$ cat src/rtl/score_disp_pkg.sv
// Shared constants, FSM state type and the double-dabble step for the score display.
package score_disp_pkg;

  localparam int unsigned SCORE_W      = 7;
  localparam int unsigned BCD_W        = 4;
  localparam int unsigned BCD_DIGITS   = 3;
  localparam int unsigned DD_W         = SCORE_W + BCD_W * BCD_DIGITS;
  localparam int unsigned SEG_W        = 8;
  localparam int unsigned SHIFT_CYCLES = 7;
  localparam int unsigned SHIFT_CNT_W  = 3;

  // Segment patterns, bit order {dp,g,f,e,d,c,b,a}, active-high
  localparam logic [SEG_W-1:0] SEG_0     = 8'h3F;
  localparam logic [SEG_W-1:0] SEG_1     = 8'h06;
  localparam logic [SEG_W-1:0] SEG_2     = 8'h5B;
  localparam logic [SEG_W-1:0] SEG_3     = 8'h4F;
  localparam logic [SEG_W-1:0] SEG_4     = 8'h66;
  localparam logic [SEG_W-1:0] SEG_5     = 8'h6D;
  localparam logic [SEG_W-1:0] SEG_6     = 8'h7D;
  localparam logic [SEG_W-1:0] SEG_7     = 8'h07;
  localparam logic [SEG_W-1:0] SEG_8     = 8'h7F;
  localparam logic [SEG_W-1:0] SEG_9     = 8'h6F;
  localparam logic [SEG_W-1:0] SEG_DASH  = 8'h40;
  localparam logic [SEG_W-1:0] SEG_BLANK = 8'h00;
  localparam logic [SEG_W-1:0] SEG_DP    = 8'h80;

  typedef enum logic [1:0] {
    IDLE   = 2'd0,
    SHIFT  = 2'd1,
    COMMIT = 2'd2
  } state_t;

  // One double-dabble iteration: add 3 to every BCD digit >= 5, then shift left by one.
  // Layout is {hundreds, tens, units, binary}.
  function automatic logic [DD_W-1:0] dd_step(input logic [DD_W-1:0] v);
    logic [DD_W-1:0] t;
    t = v;
    for (int d = 0; d < int'(BCD_DIGITS); d++) begin
      if (t[SCORE_W + BCD_W * d +: BCD_W] >= 4'd5)
        t[SCORE_W + BCD_W * d +: BCD_W] = t[SCORE_W + BCD_W * d +: BCD_W] + 4'd3;
    end
    return t << 1;
  endfunction

endpackage

$ cat src/rtl/seg7_decode.sv
// BCD digit to seven-segment pattern; non-decimal codes show blank.
module seg7_decode
  import score_disp_pkg::*;
(
  input  logic [BCD_W-1:0] bcd,
  output logic [SEG_W-1:0] seg
);

  // Digit lookup
  always_comb begin
    seg = SEG_BLANK;
    case (bcd)
      4'd0: seg = SEG_0;
      4'd1: seg = SEG_1;
      4'd2: seg = SEG_2;
      4'd3: seg = SEG_3;
      4'd4: seg = SEG_4;
      4'd5: seg = SEG_5;
      4'd6: seg = SEG_6;
      4'd7: seg = SEG_7;
      4'd8: seg = SEG_8;
      4'd9: seg = SEG_9;
      default: seg = SEG_BLANK;
    endcase
  end

endmodule

$ cat src/rtl/score_seg_encoder.sv
// Converts two binary scores to four seven-segment bytes via a serial double dabble,
// with per-player blinking driven by a free-running half-period counter.
module score_seg_encoder
  import score_disp_pkg::*;
#(
  parameter int unsigned BLINK_INTERVAL = 25_000_000
) (
  input  logic               clk,
  input  logic               rst_n,
  input  logic [SCORE_W-1:0] score_a,
  input  logic [SCORE_W-1:0] score_b,
  input  logic               upd_valid,
  output logic               upd_ready,
  input  logic               blink_a,
  input  logic               blink_b,
  output logic [31:0]        leds
);

  localparam int unsigned BLINK_CNT_W = (BLINK_INTERVAL > 1) ? $clog2(BLINK_INTERVAL) : 1;

  state_t                  state_q, state_d;
  logic [SHIFT_CNT_W-1:0]  shift_cnt_q;
  logic [DD_W-1:0]         dd_a_q, dd_b_q;
  logic [31:0]             seg_q, seg_d;
  logic [BLINK_CNT_W-1:0]  blink_cnt_q;
  logic                    phase_q;
  logic                    accept;
  logic [SEG_W-1:0]        dec_a_tens, dec_a_units, dec_b_tens, dec_b_units;
  logic                    over_a, over_b;
  logic [SEG_W-1:0]        a_tens_byte, a_units_byte, b_tens_byte, b_units_byte;
  logic                    hide_a, hide_b;

  assign upd_ready = (state_q == IDLE);
  assign accept    = upd_valid && upd_ready;

  // State register
  always_ff @(posedge clk) begin
    if (!rst_n) state_q <= IDLE;
    else        state_q <= state_d;
  end

  // Next-state logic
  always_comb begin
    state_d = state_q;
    case (state_q)
      IDLE:    if (upd_valid) state_d = SHIFT;
      SHIFT:   if (shift_cnt_q == SHIFT_CNT_W'(SHIFT_CYCLES - 1)) state_d = COMMIT;
      COMMIT:  state_d = IDLE;
      default: state_d = IDLE;
    endcase
  end

  // Capture scores on accept, then iterate double dabble on both players in parallel
  always_ff @(posedge clk) begin
    if (!rst_n) begin
      dd_a_q      <= '0;
      dd_b_q      <= '0;
      shift_cnt_q <= '0;
    end else if (accept) begin
      dd_a_q      <= DD_W'(score_a);
      dd_b_q      <= DD_W'(score_b);
      shift_cnt_q <= '0;
    end else if (state_q == SHIFT) begin
      dd_a_q      <= dd_step(dd_a_q);
      dd_b_q      <= dd_step(dd_b_q);
      shift_cnt_q <= shift_cnt_q + SHIFT_CNT_W'(1);
    end
  end

  seg7_decode u_dec_a_tens  (.bcd(dd_a_q[SCORE_W + BCD_W +: BCD_W]), .seg(dec_a_tens));
  seg7_decode u_dec_a_units (.bcd(dd_a_q[SCORE_W +: BCD_W]),         .seg(dec_a_units));
  seg7_decode u_dec_b_tens  (.bcd(dd_b_q[SCORE_W + BCD_W +: BCD_W]), .seg(dec_b_tens));
  seg7_decode u_dec_b_units (.bcd(dd_b_q[SCORE_W +: BCD_W]),         .seg(dec_b_units));

  // Display formatting: dash above 99, blank leading zero, separator dp on A units
  always_comb begin
    over_a       = (dd_a_q[SCORE_W + 2 * BCD_W +: BCD_W] != '0);
    over_b       = (dd_b_q[SCORE_W + 2 * BCD_W +: BCD_W] != '0);
    a_tens_byte  = over_a ? SEG_DASH
                 : ((dd_a_q[SCORE_W + BCD_W +: BCD_W] == '0) ? SEG_BLANK : dec_a_tens);
    a_units_byte = (over_a ? SEG_DASH : dec_a_units) | SEG_DP;
    b_tens_byte  = over_b ? SEG_DASH
                 : ((dd_b_q[SCORE_W + BCD_W +: BCD_W] == '0) ? SEG_BLANK : dec_b_tens);
    b_units_byte = over_b ? SEG_DASH : dec_b_units;
    seg_d        = {b_units_byte, b_tens_byte, a_units_byte, a_tens_byte};
  end

  // Segment register, written only in COMMIT
  always_ff @(posedge clk) begin
    if (!rst_n)                 seg_q <= '0;
    else if (state_q == COMMIT) seg_q <= seg_d;
  end

  // Free-running blink half-period counter and phase (0 = visible)
  always_ff @(posedge clk) begin
    if (!rst_n) begin
      blink_cnt_q <= '0;
      phase_q     <= 1'b0;
    end else if (blink_cnt_q == BLINK_CNT_W'(BLINK_INTERVAL - 1)) begin
      blink_cnt_q <= '0;
      phase_q     <= ~phase_q;
    end else begin
      blink_cnt_q <= blink_cnt_q + BLINK_CNT_W'(1);
    end
  end

  assign hide_a = blink_a && phase_q;
  assign hide_b = blink_b && phase_q;
  assign leds   = {hide_b ? 16'h0000 : seg_q[31:16], hide_a ? 16'h0000 : seg_q[15:0]};

endmodule

$ cat config.mk
export PLATFORM = asap7
export DESIGN_NAME = score_seg_encoder
export DESIGN_NICKNAME = d
export VERILOG_FILES = /design/src/rtl/score_disp_pkg.sv /design/src/rtl/seg7_decode.sv /design/src/rtl/score_seg_encoder.sv
export SDC_FILE = /design/constraint.sdc
export NUM_CORES = 1
export LEC_CHECK = 0
export BUFFER_PORTS_ARGS = -buffer_cell BUFx2_ASAP7_75t_R
export CAP_MARGIN = 20
export CORE_UTILIZATION = 30
export CORNER = WC
export CTS_CLUSTER_SIZE = 30
export DETAILED_ROUTE_END_ITERATION = 8
export PLACE_DENSITY_LB_ADDON = 0.12
export SLEW_MARGIN = 0
export SYNTH_ARGS = -nofsm -noshare
export SYNTH_HDL_FRONTEND = slang
export SYNTH_SLANG_ARGS = --single-unit
$ cat constraint.sdc
# times in ps, capacitances in fF
create_clock -name clk -period 636 [get_ports clk]
set_clock_uncertainty 5 [all_clocks]
set_input_delay 63.6 -clock clk [delete_from_list [all_inputs] [get_ports clk]]
set_output_delay 63.6 -clock clk [all_outputs]
set_load 1 [all_outputs]
; ---- Word level (Yosys, flattened, before mapping)
; Memories as Yosys holds them, arrays and structs flattened. A register that Yosys moved wholly into a read port is not among the register bits.
; Cells that the tools add are included.
[word_totals]
ff_bits = 101
mem_bits_ro = 448
input_bits = 19
out_inout_bits = 33
mem_count = 4
[mem_list]
columns = name, words, width, rd, rd_ports_with_merged_regs, wr, line_no
row1 = (no name shown), 16, 7, 1, 1, 0, seg7_decode.sv:12  ; case (bcd)
row2 = (no name shown), 16, 7, 1, 1, 0, seg7_decode.sv:12
row3 = (no name shown), 16, 7, 1, 1, 0, seg7_decode.sv:12
row4 = (no name shown), 16, 7, 1, 1, 0, seg7_decode.sv:12
[classes]
addsub = 8
order_cmp = 6
eq_ne = 6
n_mux = 29
bitwise = 2
n_reduce_logical = 12
[op_table]
columns = cell, n
row1 = 2-to-1 mux 4 bit, 12
row2 = 2-to-1 mux 8 bit, 5
row3 = 2-to-1 mux 7 bit, 5
row4 = 2-to-1 mux 16 bit, 2
row5 = adder 25 x 1 -> 25 bit (second input constant), 1
row6 = == test 25 bit (second input constant), 1
row7 = greater-or-equal comparator 4 x 3 -> 1 bit (second input constant), 6
row8 = adder 4 x 2 -> 4 bit (second input constant), 4
row9 = zero test 4 bit, 2
row10 = nonzero test 4 bit, 2
row11 = adder 3 x 2 -> 3 bit (second input constant), 2
row12 = 2-to-1 mux 3 bit, 2
row13 = 2-to-1 mux 2 bit, 2
row14 = inequality test 2 bit (second input constant), 2
row15 = case mux 2 bit (2 select lines), 1
row16 = OR reduction 2 bit, 2
row17 = adder 3 x 1 -> 3 bit (second input constant), 1
row18 = == test 3 bit (second input constant), 1
row19 = logical AND 1 bit, 3
row20 = == test 2 x 1 -> 1 bit (second input constant), 1
row21 = == test 2 bit (second input constant), 1
row22 = zero test 2 bit, 1
row23 = inverter 1 bit, 2
row24 = AND reduction 2 bit, 1
row25 = nonzero test 2 bit, 1

; ---- Longest topological paths before layout
; Gate-level depths: netlist of the first run.
[depth]
ltp_word = 4
mapped_depth = 9
ltp_nobuf = 8

; ---- By module
; A second synthesis of the first run with hierarchy kept.
[unflattened]
cells_unflattened = 678
area_unflattened_um2 = 82.494
[modules_own_cells]
columns = mod, n_inst, cells_each, area_per_inst_um2
row1 = score_seg_encoder, 1, 564, 71.515
row2 = seg7_decode at u_dec_a_units ..., 2, 29, 2.887
row3 = seg7_decode at u_dec_a_tens, 1, 29, 2.785
row4 = seg7_decode at u_dec_b_tens, 1, 27, 2.420

; ---- Worst setup path after synthesis of the first run
; OpenSTA, ideal clock, no wires.
[synth_path]
path_kind = register -> register
from = register blink_cnt_q[0]
to = register blink_cnt_q[22]
setup_ps = 27.0
t_arrival_ps = 543.6
setup_slack_ps = 60.4
path_stages_with_launch = 9
period_less_slack_ps = 575.6
path_cell_list = DFFHQNx1 > OR5x1 > OR5x1 > OR4x1 > BUFx3 > OR4x1 > OAI21x1 > OA211x2 > BUFx4f
[synth_between]
elab_chain_len = 2
elab_cells_between_ends = 3
[synth_lines]
columns = item, line_no
row1 = "start, declared", score_seg_encoder.sv:25  ; logic [BLINK_CNT_W-1:0] blink_cnt_q;
row2 = "start signal, assigned", score_seg_encoder.sv:103  ; blink_cnt_q <= blink_cnt_q + BLINK_CNT_W'(1);
row3 = "parallel branches: the longest is 2 deep, another holds adder 25 x 1 -> 25 bit", n/a
; Parallel ways; which one is timed is not known.
; A chain may end at the register's enable or synchronous reset.

; ---- Final worst setup path of the first run
[layout_path]
from = register blink_cnt_q[0]
to = register blink_cnt_q[21]
; Same word-level chain as after synthesis.

==> results of run 1 <==
==> routing by layer <==
| layer | GRT usage | routed length, um | up-vias | part of all wire |
|---|---|---|---|---|
| M1 | - | - | 2299 | - |
| M2 | 0.128 | 725 | 3086 | 0.44 |
| M3 | 0.113 | 796 | 202 | 0.49 |
| M4 | 0.0203 | 80 | 40 | 0.049 |
| M5 | 0.0134 | 31 | 0 | 0.019 |
| M6 | 0 | 0 | 0 | 0 |
| M7 | 0 | 0 | - | 0 |
==> through the flow <==
stage | std cells | total power, uW | setup slack (ps) | util | area (um2)
2_1_floorplan | 649 | 228 | 60.4 | - | 86.0
3_3_place_gp | 778 | 231 | 67.6 | 0.319 | 89.9
3_5_place_dp | 778 | 231 | 62.6 | 0.319 | 89.9
4_1_cts | 823 | 431 | 63.3 | 0.342 | 96.3
5_1_grt | 824 | 439 | 48.7 | 0.342 | 96.4
6_report | 824 | 427 | 61.8 | 0.342 | 96.4
==> Yosys cell counts, drive strengths merged <==
master	count	area share
AND3	34	0.035
XNOR2	10	0.019
NAND2	48	0.049
OA211	16	0.022
OR5	4	0.0054
OAI21	9	0.012
OR3	35	0.036
OR4	11	0.013
XOR2	3	0.0056
NOR3	1	0.0019
AOI21	9	0.012
NOR2	47	0.048
AO31	2	0.0054
OAI22	24	0.041
AO22	3	0.0046
AO221	4	0.0068
BUF	51	0.044
OA22	2	0.0034
AOI211	5	0.010
AOI221	4	0.0095
AO21	31	0.032
OR2	19	0.019
INV	51	0.026
OA21	28	0.033
DFFHQN	126	0.43
AND2	46	0.047
TIELO	1	0.00051
AO32	15	0.020
OA221	1	0.0027
AND4	7	0.0083
==> cell usage in the layout, fill, tap and decap left out, types with 4 or more instances in the layout <==
cell type / netlist / routed
AOI21x1: 9 / 9
BUFx10: 0 / 19
AOI221x1: 4 / 4
INVx1: 50 / 50
OA21x2: 28 / 28
NOR2x1: 47 / 47
AO21x1: 31 / 31
BUFx4f: 1 / 5
OR2x2: 19 / 19
AND2x2: 46 / 46
OA211x2: 16 / 16
AND4x1: 7 / 7
XNOR2x2: 10 / 10
BUFx2: 47 / 73
AO32x1: 15 / 15
AOI211x1: 5 / 5
OR4x1: 11 / 11
OAI21x1: 9 / 9
OR5x1: 4 / 4
NAND2x1: 48 / 48
DFFHQNx1: 126 / 126
OR3x1: 35 / 35
AND3x1: 34 / 34
OAI22x1: 24 / 24
AO221x1: 4 / 4
==> power groups by stage <==
| stage | combinational, uW | sequential (uW) | clock, uW |
|---|---|---|---|
| final | 29.9 | 197 | 200 |
| after global routing | 31.5 | 197 | 211 |
| after CTS | 30.0 | 197 | 204 |
| after detailed placement | 28.6 | 203 | 0 |
| after global placement | 28.6 | 203 | 0 |
| after floorplan | 26.0 | 202 | 0 |
==> state kept, by name (all words and copies together), names as in the netlist <==
name               count
seg_q                 29
blink_cnt_q           25
dd_a_q                19
dd_b_q                19
u_dec_a_tens.seg       7
u_dec_a_units.seg      7
u_dec_b_tens.seg       7
u_dec_b_units.seg      7
shift_cnt_q            3
state_q                2
phase_q                1
==> path summary, 6_finish.rpt <==
check | to
worst min-delay path | seg_q[17]
worst min register to register | seg_q[14]
worst max register to register | blink_cnt_q[21]
worst max-delay path | blink_cnt_q[21]
==> area by class of cell <==
type	instances	share of cell area
inverter	51	0.0234
sequential	126	0.381
tap	124	0.0375
multi-input combinational	418	0.446
clock buffer	28	0.0534
timing repair buffer	72	0.0552
clock inverter	2	0.00151
tie	3	0.00136
==> cell families (layout without fill, tap and decap cells) <==
kind of cell | count (synthesis) | count (layout) | synth area share
AND/OR/NAND/NOR | 252 | 252 | 0.262
buffers and inverters | 102 | 153 | 0.0706
AO/OA/AOI/OAI | 153 | 153 | 0.215
flip-flops | 126 | 126 | 0.428
other | 1 | 3 | 0.000509
XOR/XNOR | 13 | 13 | 0.0243
==> implementation parameters, run 1 <==
Parameter                              Value

Run status
  Outcome ... complete, no violations

Route
  First-pass detailed-route iteration total ... 4
  Drc violations ... 0
  Post-route ant nets ... 0
  Average via count per standard cell ... 6.83
  Final routed wire length divided by cell count ... slightly below 2 um
  Iteration-0 DRC count of the detailed router ... around 120
  Drt total wl ... 1630 um
  Vias ... 5627

Clocking
  Max H-tree Level ... 4
  Clock insertion delay at the later pin of the skew report ... approximately 120 ps
  Post-cts gate resize count ... 0
  Post-CTS Hold Fix Bufs ... 15
  Register clock-pin slew on the reported worst setup and hold paths ... 21 ps
  TritonCTS Buffers ... 17
  Number of buffers between clock root and the deepest sink ... 2
  Post-CTS Setup Repair Bufs ... 0
  Clock tree from TritonCTS ... done
  Clock sink count ... 126
  Clock root buffer ... BUFx4

STA
  Post-Route Setup TNS ... 0 ps
  Setup violations, final ... 0
  Worst-margin pin slew ... 251 ps
  Fmax ... ~1700 MHz
  WHS ... between 5 and 6 ps
  Remaining max-slew budget at the tightest pin ... 0.215
  Final slew viol count ... 0
  RSZ-0062 raised after global routing ... no
  Minimum clock period ... 574 ps
  Period utilisation layout ... 0.903
  Final hold vios ... 0

Layout
  Number of nets in the layout ... approximately 710
  Footprint of the flip-flops and latches ... 36.7 um2
  Antenna Diode Count ... 0
  Fraction of final layout cells with drive strength greater than 1 ... 0.329
  Total area of multi-input combinational cells ... roughly 43 um2
  Filler instances ... 1322
  Growth of design area from synthesis to finish ... 12.2%

Worst setup path
  Crit-path leading delay family ... simple AND/OR/NAND/NOR gates
  Launch point of the worst reg-to-reg path ... blink_cnt_q[0]
  Ordered list of cells on the worst path ... OR5x1, OR5x1, OR4x1, OR4x1, XOR2x2, AND2x2
  R2R Setup Slk ... 62 ps
  Cell count of the worst reg-to-reg path ... 6
  Crit-path max cell delay ... 101 ps
  Req. time, crit path ... approximately 730 ps
  Critical Path Start ... blink_cnt_q[0]
  Library cell contributing the largest single delay on the critical path ... OR5x1
  Worst Path Buf+Inv ... 0
  Signal arrival time at the worst endpoint ... 668 ps
  Kind of start point of the critical path ... register
  Crit. End Element ... register
  Critical Setup Path Class ... register to register
  Worst path depth ... 6
  Worst-path maximum fanout ... 5

Min path
  Path type of the worst min-delay path ... input pin to register
  Launch instance of the worst min-delay path ... rst_n
  Hold Crit Depth ... 2

Logic synthesis
  Post-Syn Instances ... 647
  Post-synthesis area per instance ... approximately 0.13 um2
  Post-synthesis instance area ... between 80 and 90 um2
  Number of synthesized register bits ... 126
  Synth cell types ... 33
  Number of warnings printed during yosys synthesis ... 1
  Part of the Yosys area used for sequential elements ... 0.428

Floorplanning
  Site row count ... just over 60
  Effective utilization at floorplan ... 0.304
  Area of the core ... 282 um2
  Area of the die ... ~360 um2
  Number of primary I/O pins ... 52
  Die Wd ... 18.9 um
  Die height ... 18.9 um

Global routing
  Wire length of the first global-routing pass ... 2620 um
  Via count of the first global-routing pass ... roughly 5300
  Total Routing Usage GR ... 0.0564
  Gr ovfl total ... 0
  Largest net degree at the start of global routing ... 32

Power and ir drop
  Leakage power summed over all cells ... 1.32 uW
  Largest voltage drop on the vdd net ... 1320 uV
  Portion of total power attributed to sequential cells ... 0.461
  Switching power of the nets ... about 91 uW
  Power density of the placed cells ... roughly 4400 nW/um2
  Portion of total power attributed to the clock network ... 0.469
  Combinational share of power ... 0.070
  Proportion of total power due to net switching ... 0.213
  Internal power ... ~330 uW

Place
  Routability congestion estimate ... 0.545
  Placed wire-length estimate after detailed placement ... 1150 um
  Count of input and output buffers ... 48

Run
  Max-Cap Viols ... 0
Power figures use the tool's default switching activity.
==> inputs of run 2 (changes only) <==
- CORE_MARGIN: unset -> 0.5
- SLEW_MARGIN: 0 -> 20
==> run 2 against run 1 <==
Against the previous run: clock power is 10% higher; register-to-register slack worse by 6 ps; global-route usage is 0.66 points higher; highest routed layer unchanged; largest power group unchanged; total power is 4.7% higher; first-iteration DRC count is 5.2% lower.
==> implementation parameters, run 2 (synthesis gave the netlist of run 1 again) <==
Parameter                              Value

Run status
  Outcome ... complete, no violations

Worst setup path
  Cell count of the worst reg-to-reg path ... 6 (unchanged)
  Worst-path maximum fanout ... 5 (unchanged)
  Critical Setup Path Class ... register to register
  Endpoint of the most critical register-to-register path ... blink_cnt_q[21]
  Signal arrival time at the worst endpoint ... 677 ps (+9 ps)
  Launch point of the worst reg-to-reg path ... blink_cnt_q[0]
  R2R Setup Slk ... 56 ps (-6 ps)
  Kind of start point of the critical path ... register
  Critical Path Start ... blink_cnt_q[0]
  Req. time, crit path ... 733 ps (+3 ps)
  Crit. End Element ... register

Layout
  Filler instances ... 1271 (-3.9%)
  Register ranked first by flip-flop count ... seg_q
  Number of flip-flops under the largest register name ... 29 (unchanged)
  Fraction of final layout cells with drive strength greater than 1 ... 0.331 (+0.00287)
  Growth of design area from synthesis to finish ... 13.7%
  Highest-count cells in the layout ignoring fill and taps ... DFFHQNx1 (126), BUFx2 (69), INVx1 (50)
  Commonest non-fill, non-tap cell in the layout ... DFFHQNx1
  Largest registers ... seg_q (29), blink_cnt_q (25)
  Antenna Diode Count ... 0 (unchanged)
  Number of nets in the layout ... 710 (+0.28%)

Route
  Iteration-0 DRC count of the detailed router ... 109 (-5.2%)
  Final routed wire length divided by cell count ... 1.95 um (-1.5%)
  Wire length on M2 ... 730 um (+0.69%)
  Drt total wl ... 1610 um (-1.2%)
  Routed wire length on M3 ... 758 um (-4.8%)
  Highest metal layer used by the detailed router ... M5
  Routed M4 length ... 91 um (+14%)
  Vias ... 5630 (+0.053%)
  Drc violations ... 0 (unchanged)
  Average via count per standard cell ... 6.81 (-0.31%)
  First-pass detailed-route iteration total ... 3 (-1)
  Post-route ant nets ... 0 (unchanged)

STA
  RSZ-0062 raised after global routing ... no
  Setup violations, final ... 0 (unchanged)
  Post-Route Setup TNS ... 0 ps (unchanged)
  Minimum clock period ... 580 ps (+6.14 ps)
  Worst-margin pin slew ... 210 ps (-41.2 ps)
  Final hold vios ... 0 (unchanged)
  Final slew viol count ... 0 (unchanged)
  Fmax ... 1720 MHz (-1.1%)
  WHS ... 3.85 ps (-1.45 ps)
  Remaining max-slew budget at the tightest pin ... 0.344 (+0.129)
  Period utilisation layout ... 0.912 (+0.00966)

Floorplanning
  Die height ... 17.9 um (-5.3%)
  Die Wd ... 17.9 um (-5.3%)
  Area of the core ... 282 um2 (unchanged)
  Number of primary I/O pins ... 52 (unchanged)
  Site row count ... 62 (unchanged)
  Area of the die ... 321 um2 (-10%)
  Effective utilization at floorplan ... 0.304 (unchanged)

Clocking
  Number of buffers between clock root and the deepest sink ... 2 (unchanged)
  Clock tree from TritonCTS ... done
  TritonCTS Buffers ... 17 (unchanged)
  Register clock-pin slew on the reported worst setup and hold paths ... 23 ps (+2 ps)
  Clock root buffer ... BUFx4
  Clock insertion delay at the later pin of the skew report ... 124 ps (+2 ps)
  Max H-tree Level ... 4 (unchanged)
  Post-cts gate resize count ... 0 (unchanged)
  Clock sink count ... 126 (unchanged)

Global routing
  Gr ovfl total ... 0 (unchanged)
  Largest net degree at the start of global routing ... 32 (unchanged)
  Wire length of the first global-routing pass ... 2600 um (-0.84%)
  Via count of the first global-routing pass ... 5265 (-0.70%)
  Total Routing Usage GR ... 0.0630 (+0.00662)

Run
  Max-Cap Viols ... 0 (unchanged)

Min path
  Launch instance of the worst min-delay path ... rst_n
  Path type of the worst min-delay path ... input pin to register
  Hold Crit Depth ... 2 (unchanged)
  Endpoint with the worst hold slack ... seg_q[16]

Power and ir drop
  Leakage power summed over all cells ... 1.36 uW (+2.9%)
  Power density of the placed cells ... 4580 nW/um2 (+3.3%)
  Largest voltage drop on the vdd net ... 1510 uV (+14%)

Place
  Placed wire-length estimate after detailed placement ... 1120 um (-2.2%)
  Routability congestion estimate ... 0.519 (-4.7%)
  Count of input and output buffers ... 48 (unchanged)
run 2: metrics by stage:
stage / instances / utilization / power, uW / worst slack [ps] / cell area (um2)
floorplan: 649 / - / 228 / 60.4 / 86.0
global placement: 778 / 0.319 / 231 / 64.3 / 90.0
detailed placement: 780 / 0.321 / 232 / 57.2 / 90.4
CTS: 827 / 0.346 / 451 / 58.6 / 97.7
global route: 827 / 0.346 / 459 / 41.3 / 97.7
finish: 827 / 0.346 / 447 / 55.7 / 97.7
run 2: final cells by class:
| class | instances | area, um2 | area share |
|---|---|---|---|
| Clock inverter | 8 | 0.948 | 0.00970 |
| Sequential cell | 126 | 36.7 | 0.376 |
| Inverter | 51 | 2.26 | 0.0231 |
| Clock buffer | 23 | 5.12 | 0.0524 |
| Tie cell | 3 | 0.131 | 0.00134 |
| Multi-Input combinational cell | 418 | 43.0 | 0.441 |
| Tap cell | 124 | 3.62 | 0.0370 |
| Timing Repair Buffer | 74 | 5.82 | 0.0596 |
run 2: worst max path at each step:
| stage | end | slack, ps | cells past startpoint |
|---|---|---|---|
| finish | blink_cnt_q[21] | 56 | 6 |
| global route | u_dec_a_units.seg[3] | 41 | 7 |
| CTS | blink_cnt_q[21] | 59 | 6 |
| detailed placement | blink_cnt_q[21] | 57 | 6 |
| global placement | blink_cnt_q[21] | 64 | 6 |
| floorplan | blink_cnt_q[22] | 60 | 8 |
run 2: repair_timing:
action,4_1_cts,5_1_grt
setup buffers,0,0
hold buffers,16,0
hold endpoints to repair,14,0
run 2: worst max-delay path: stages, from the launching register on:
cell,delay (ps)
DFFHQNx1,102
OR5x1,100
OR5x1,102
OR4x1,85
OR4x1,79
XOR2x2,57
AND2x2,28
run 2: per-layer routing:
layer | GRT usage | vias up
M7 | 0 | -
M6 | 0 | 0
M5 | 0.0165 | 0
M4 | 0.0205 | 37
M3 | 0.118 | 215
M2 | 0.154 | 3074
M1 | - | 2304
run 2: power by group:
part | total [uW] | internal, uW | switching (uW)
Clock | 221 | 139 | 81.7
Combinational | 30.0 | 13.9 | 15.2
Sequential | 197 | 192 | 3.85
Total | 447 | 345 | 101
==> inputs of run 3 (changes only) <==
- PLACE_DENSITY: unset -> 0.52
- PLACE_DENSITY_LB_ADDON: 0.12 -> unset
==> run 3 against run 2 <==
Against the previous run: critical endpoint is now u_dec_a_units.seg[3]; first-iteration DRC count is 28% higher; global-route usage is 0.25 points lower; wire length is 3.7% lower; die area stayed put; largest cell class unchanged; total power is 1.1% lower; count of clock-buffer cells in the layout is 1 lower.
==> implementation parameters, run 3 (synthesis gave the netlist of run 1 again) <==
Parameter                              Value

Run status
  Outcome ... complete, no violations

Layout
  Highest-count cells in the layout ignoring fill and taps ... DFFHQNx1 (126), BUFx2 (75), INVx1 (50)
  Number of flip-flops under the largest register name ... 29 (unchanged)
  Fraction of final layout cells with drive strength greater than 1 ... 0.335 (+0.00378)
  Growth of design area from synthesis to finish ... 14.4%
  Largest registers ... seg_q (29), blink_cnt_q (25)
  Number of nets in the layout ... 713 (+0.42%)
  Register ranked first by flip-flop count ... seg_q
  Commonest non-fill, non-tap cell in the layout ... DFFHQNx1
  Util after Layout ... 0.348 (+0.00212)
  Antenna Diode Count ... 0 (unchanged)

Floorplanning
  Number of primary I/O pins ... 52 (unchanged)
  Area of the core ... 282 um2 (unchanged)
  Site row count ... 62 (unchanged)
  Area of the die ... 321 um2 (unchanged)
  Die height ... 17.9 um (unchanged)
  Effective utilization at floorplan ... 0.304 (unchanged)
  Die Wd ... 17.9 um (unchanged)

Worst setup path
  Req. time, crit path ... 743 ps (+10 ps)
  Crit-path max cell delay ... 110 ps (+8 ps)
  Launch point of the worst reg-to-reg path ... state_q[0]
  Crit. End Element ... register
  Critical Setup Path Class ... register to register
  Critical Path Start ... state_q[0]
  Worst-path maximum fanout ... 15 (+10)
  Cell occurring most often along the worst timing path ... INVx1
  Ordered list of cells on the worst path ... INVx1, AND2x2, OA21x2, AO221x1, INVx1, OR4x1, OA221x2
  Library cell contributing the largest single delay on the critical path ... DFFHQNx1
  Signal arrival time at the worst endpoint ... 693 ps (+15 ps)
  Kind of start point of the critical path ... register

Clocking
  Clock sink count ... 126 (unchanged)
  Clock tree from TritonCTS ... done
  Clock root buffer ... BUFx4
  Max H-tree Level ... 4 (unchanged)
  Post-CTS Hold Fix Bufs ... 19 (+3)
  TritonCTS Buffers ... 17 (unchanged)
  Clock insertion delay at the later pin of the skew report ... 123 ps (about the same)
  Register clock-pin slew on the reported worst setup and hold paths ... 24 ps (about the same)
  Number of buffers between clock root and the deepest sink ... 2 (unchanged)
  Post-cts gate resize count ... 0 (unchanged)
  Post-CTS Setup Repair Bufs ... 0 (unchanged)

Min path
  Launch instance of the worst min-delay path ... rst_n
  Path type of the worst min-delay path ... input pin to register

Route
  Final routed wire length divided by cell count ... 1.87 um (-4.1%)
  Routed wire length on M3 ... 768 um (+1.3%)
  Routed M4 length ... 92 um (+1.1%)
  Wire length on M2 ... 667 um (-8.6%)
  Average via count per standard cell ... 6.83 (+0.35%)
  First-pass detailed-route iteration total ... 3 (unchanged)
  Post-route ant nets ... 0 (unchanged)
  Vias ... 5677 (+0.83%)
  Drc violations ... 0 (unchanged)
  Drt total wl ... 1560 um (-3.7%)
  Iteration-0 DRC count of the detailed router ... 139 (+28%)

Global routing
  Largest net degree at the start of global routing ... 43 (+34%)
  Wire length of the first global-routing pass ... 2530 um (-2.4%)
  Total Routing Usage GR ... 0.0605 (-0.00249)
  Via count of the first global-routing pass ... 5471 (+3.9%)
  Gr ovfl total ... 0 (unchanged)

STA
  Remaining max-slew budget at the tightest pin ... 0.300 (-0.0437)
  Final setup margin ... 50.7 ps (-5.00 ps)
  WHS ... 20.5 ps (+16.7 ps)
  Final hold vios ... 0 (unchanged)
  Setup violations, final ... 0 (unchanged)
  RSZ-0062 raised after global routing ... no
  Period utilisation layout ... 0.920 (+0.00785)
  Final slew viol count ... 0 (unchanged)
  Post-Route Setup TNS ... 0 ps (unchanged)
  Fmax ... 1710 MHz (-0.85%)
  Worst-margin pin slew ... 224 ps (+14.0 ps)
  Minimum clock period ... 585 ps (+5.00 ps)

Power and ir drop
  Largest voltage drop on the vdd net ... 1330 uV (-12%)
  Switching power of the nets ... 104 uW (+2.9%)
  Leakage power summed over all cells ... 1.35 uW (-0.26%)
  Internal power ... 337 uW (-2.3%)
  Proportion of total power due to net switching ... 0.235 (+0.00916)
  Portion of total power attributed to sequential cells ... 0.445 (+0.005)
  Power density of the placed cells ... 4500 nW/um2 (-1.7%)
  Portion of total power attributed to the clock network ... 0.487 (-0.006)
  Total power after layout ... 442 uW (-1.1%)
  Combinational share of power ... 0.068 (about the same)

Place
  Worst slack, placed ... 62.9 ps (+5.73 ps)
  Count of input and output buffers ... 48 (unchanged)
  Routability congestion estimate ... 0.525 (+1.1%)
  Placed wire-length estimate after detailed placement ... 1100 um (-2.1%)

Run
  Max-Cap Viols ... 0 (unchanged)
[run 3: cell types whose count changed in the layout (fill, tap and decap cells not counted), moves of 2 or more]
cell,change
INVx6,-2
INVx5,+3
BUFx2,+6
BUFx4f,-2
BUFx6f,-2
INVx3,-2
CKINVDCx5p33,+2
[run 3: per-layer routing]
| layer | track usage | vias to the layer above | share of wire |
|---|---|---|---|
| M7 | 0 | - | 0 |
| M6 | 0 | 0 | 0 |
| M5 | 0.0140 | 0 | 0.017 |
| M4 | 0.0197 | 38 | 0.059 |
| M3 | 0.119 | 225 | 0.49 |
| M2 | 0.142 | 3103 | 0.43 |
| M1 | - | 2311 | - |
[run 3: power by group through the flow]
| stage | clock network, uW | registers (uW) | logic, uW |
|---|---|---|---|
| after global routing | 225 | 197 | 31.6 |
| after global placement | 0 | 203 | 27.9 |
| after detailed placement | 0 | 203 | 28.3 |
| final | 215 | 197 | 29.8 |
| after floorplan | 0 | 202 | 26.0 |
| after CTS | 218 | 197 | 29.9 |
[run 3: final cells by class]
type | instances | area (um2)
clock inverters | 10 | 1.87
repair buffers | 77 | 5.89
clock buffers | 22 | 4.72
multi-input cells | 418 | 43.0
well taps | 124 | 3.62
flip-flops and latches | 126 | 36.7
tie cells | 3 | 0.131
fillers | 1256 | 184
inverters | 51 | 2.26
[run 3: final timing paths]
kind / to / slack (ps) / cells past startpoint
worst max register to register: u_dec_a_units.seg[3] / 51 / 7
worst min-delay path: seg_q[15] / 21 / 4
worst max-delay path: u_dec_a_units.seg[3] / 51 / 7
worst min register to register: seg_q[14] / 65 / 1
[run 3: critical path: cells and delay by family (launching register included)]
kind	cells	cell delay, ps
AND/OR/NAND/NOR	2	164
AO/OA/AOI/OAI	3	155
buffers and inverters	2	137
flip-flops	1	110
[run 3: stage by stage]
step                instances  cell area, um2
floorplan                 649            86.0
global placement          778            89.9
detailed placement        778            89.9
CTS                       829            97.8
global route              831            98.3
finish                    831            98.3
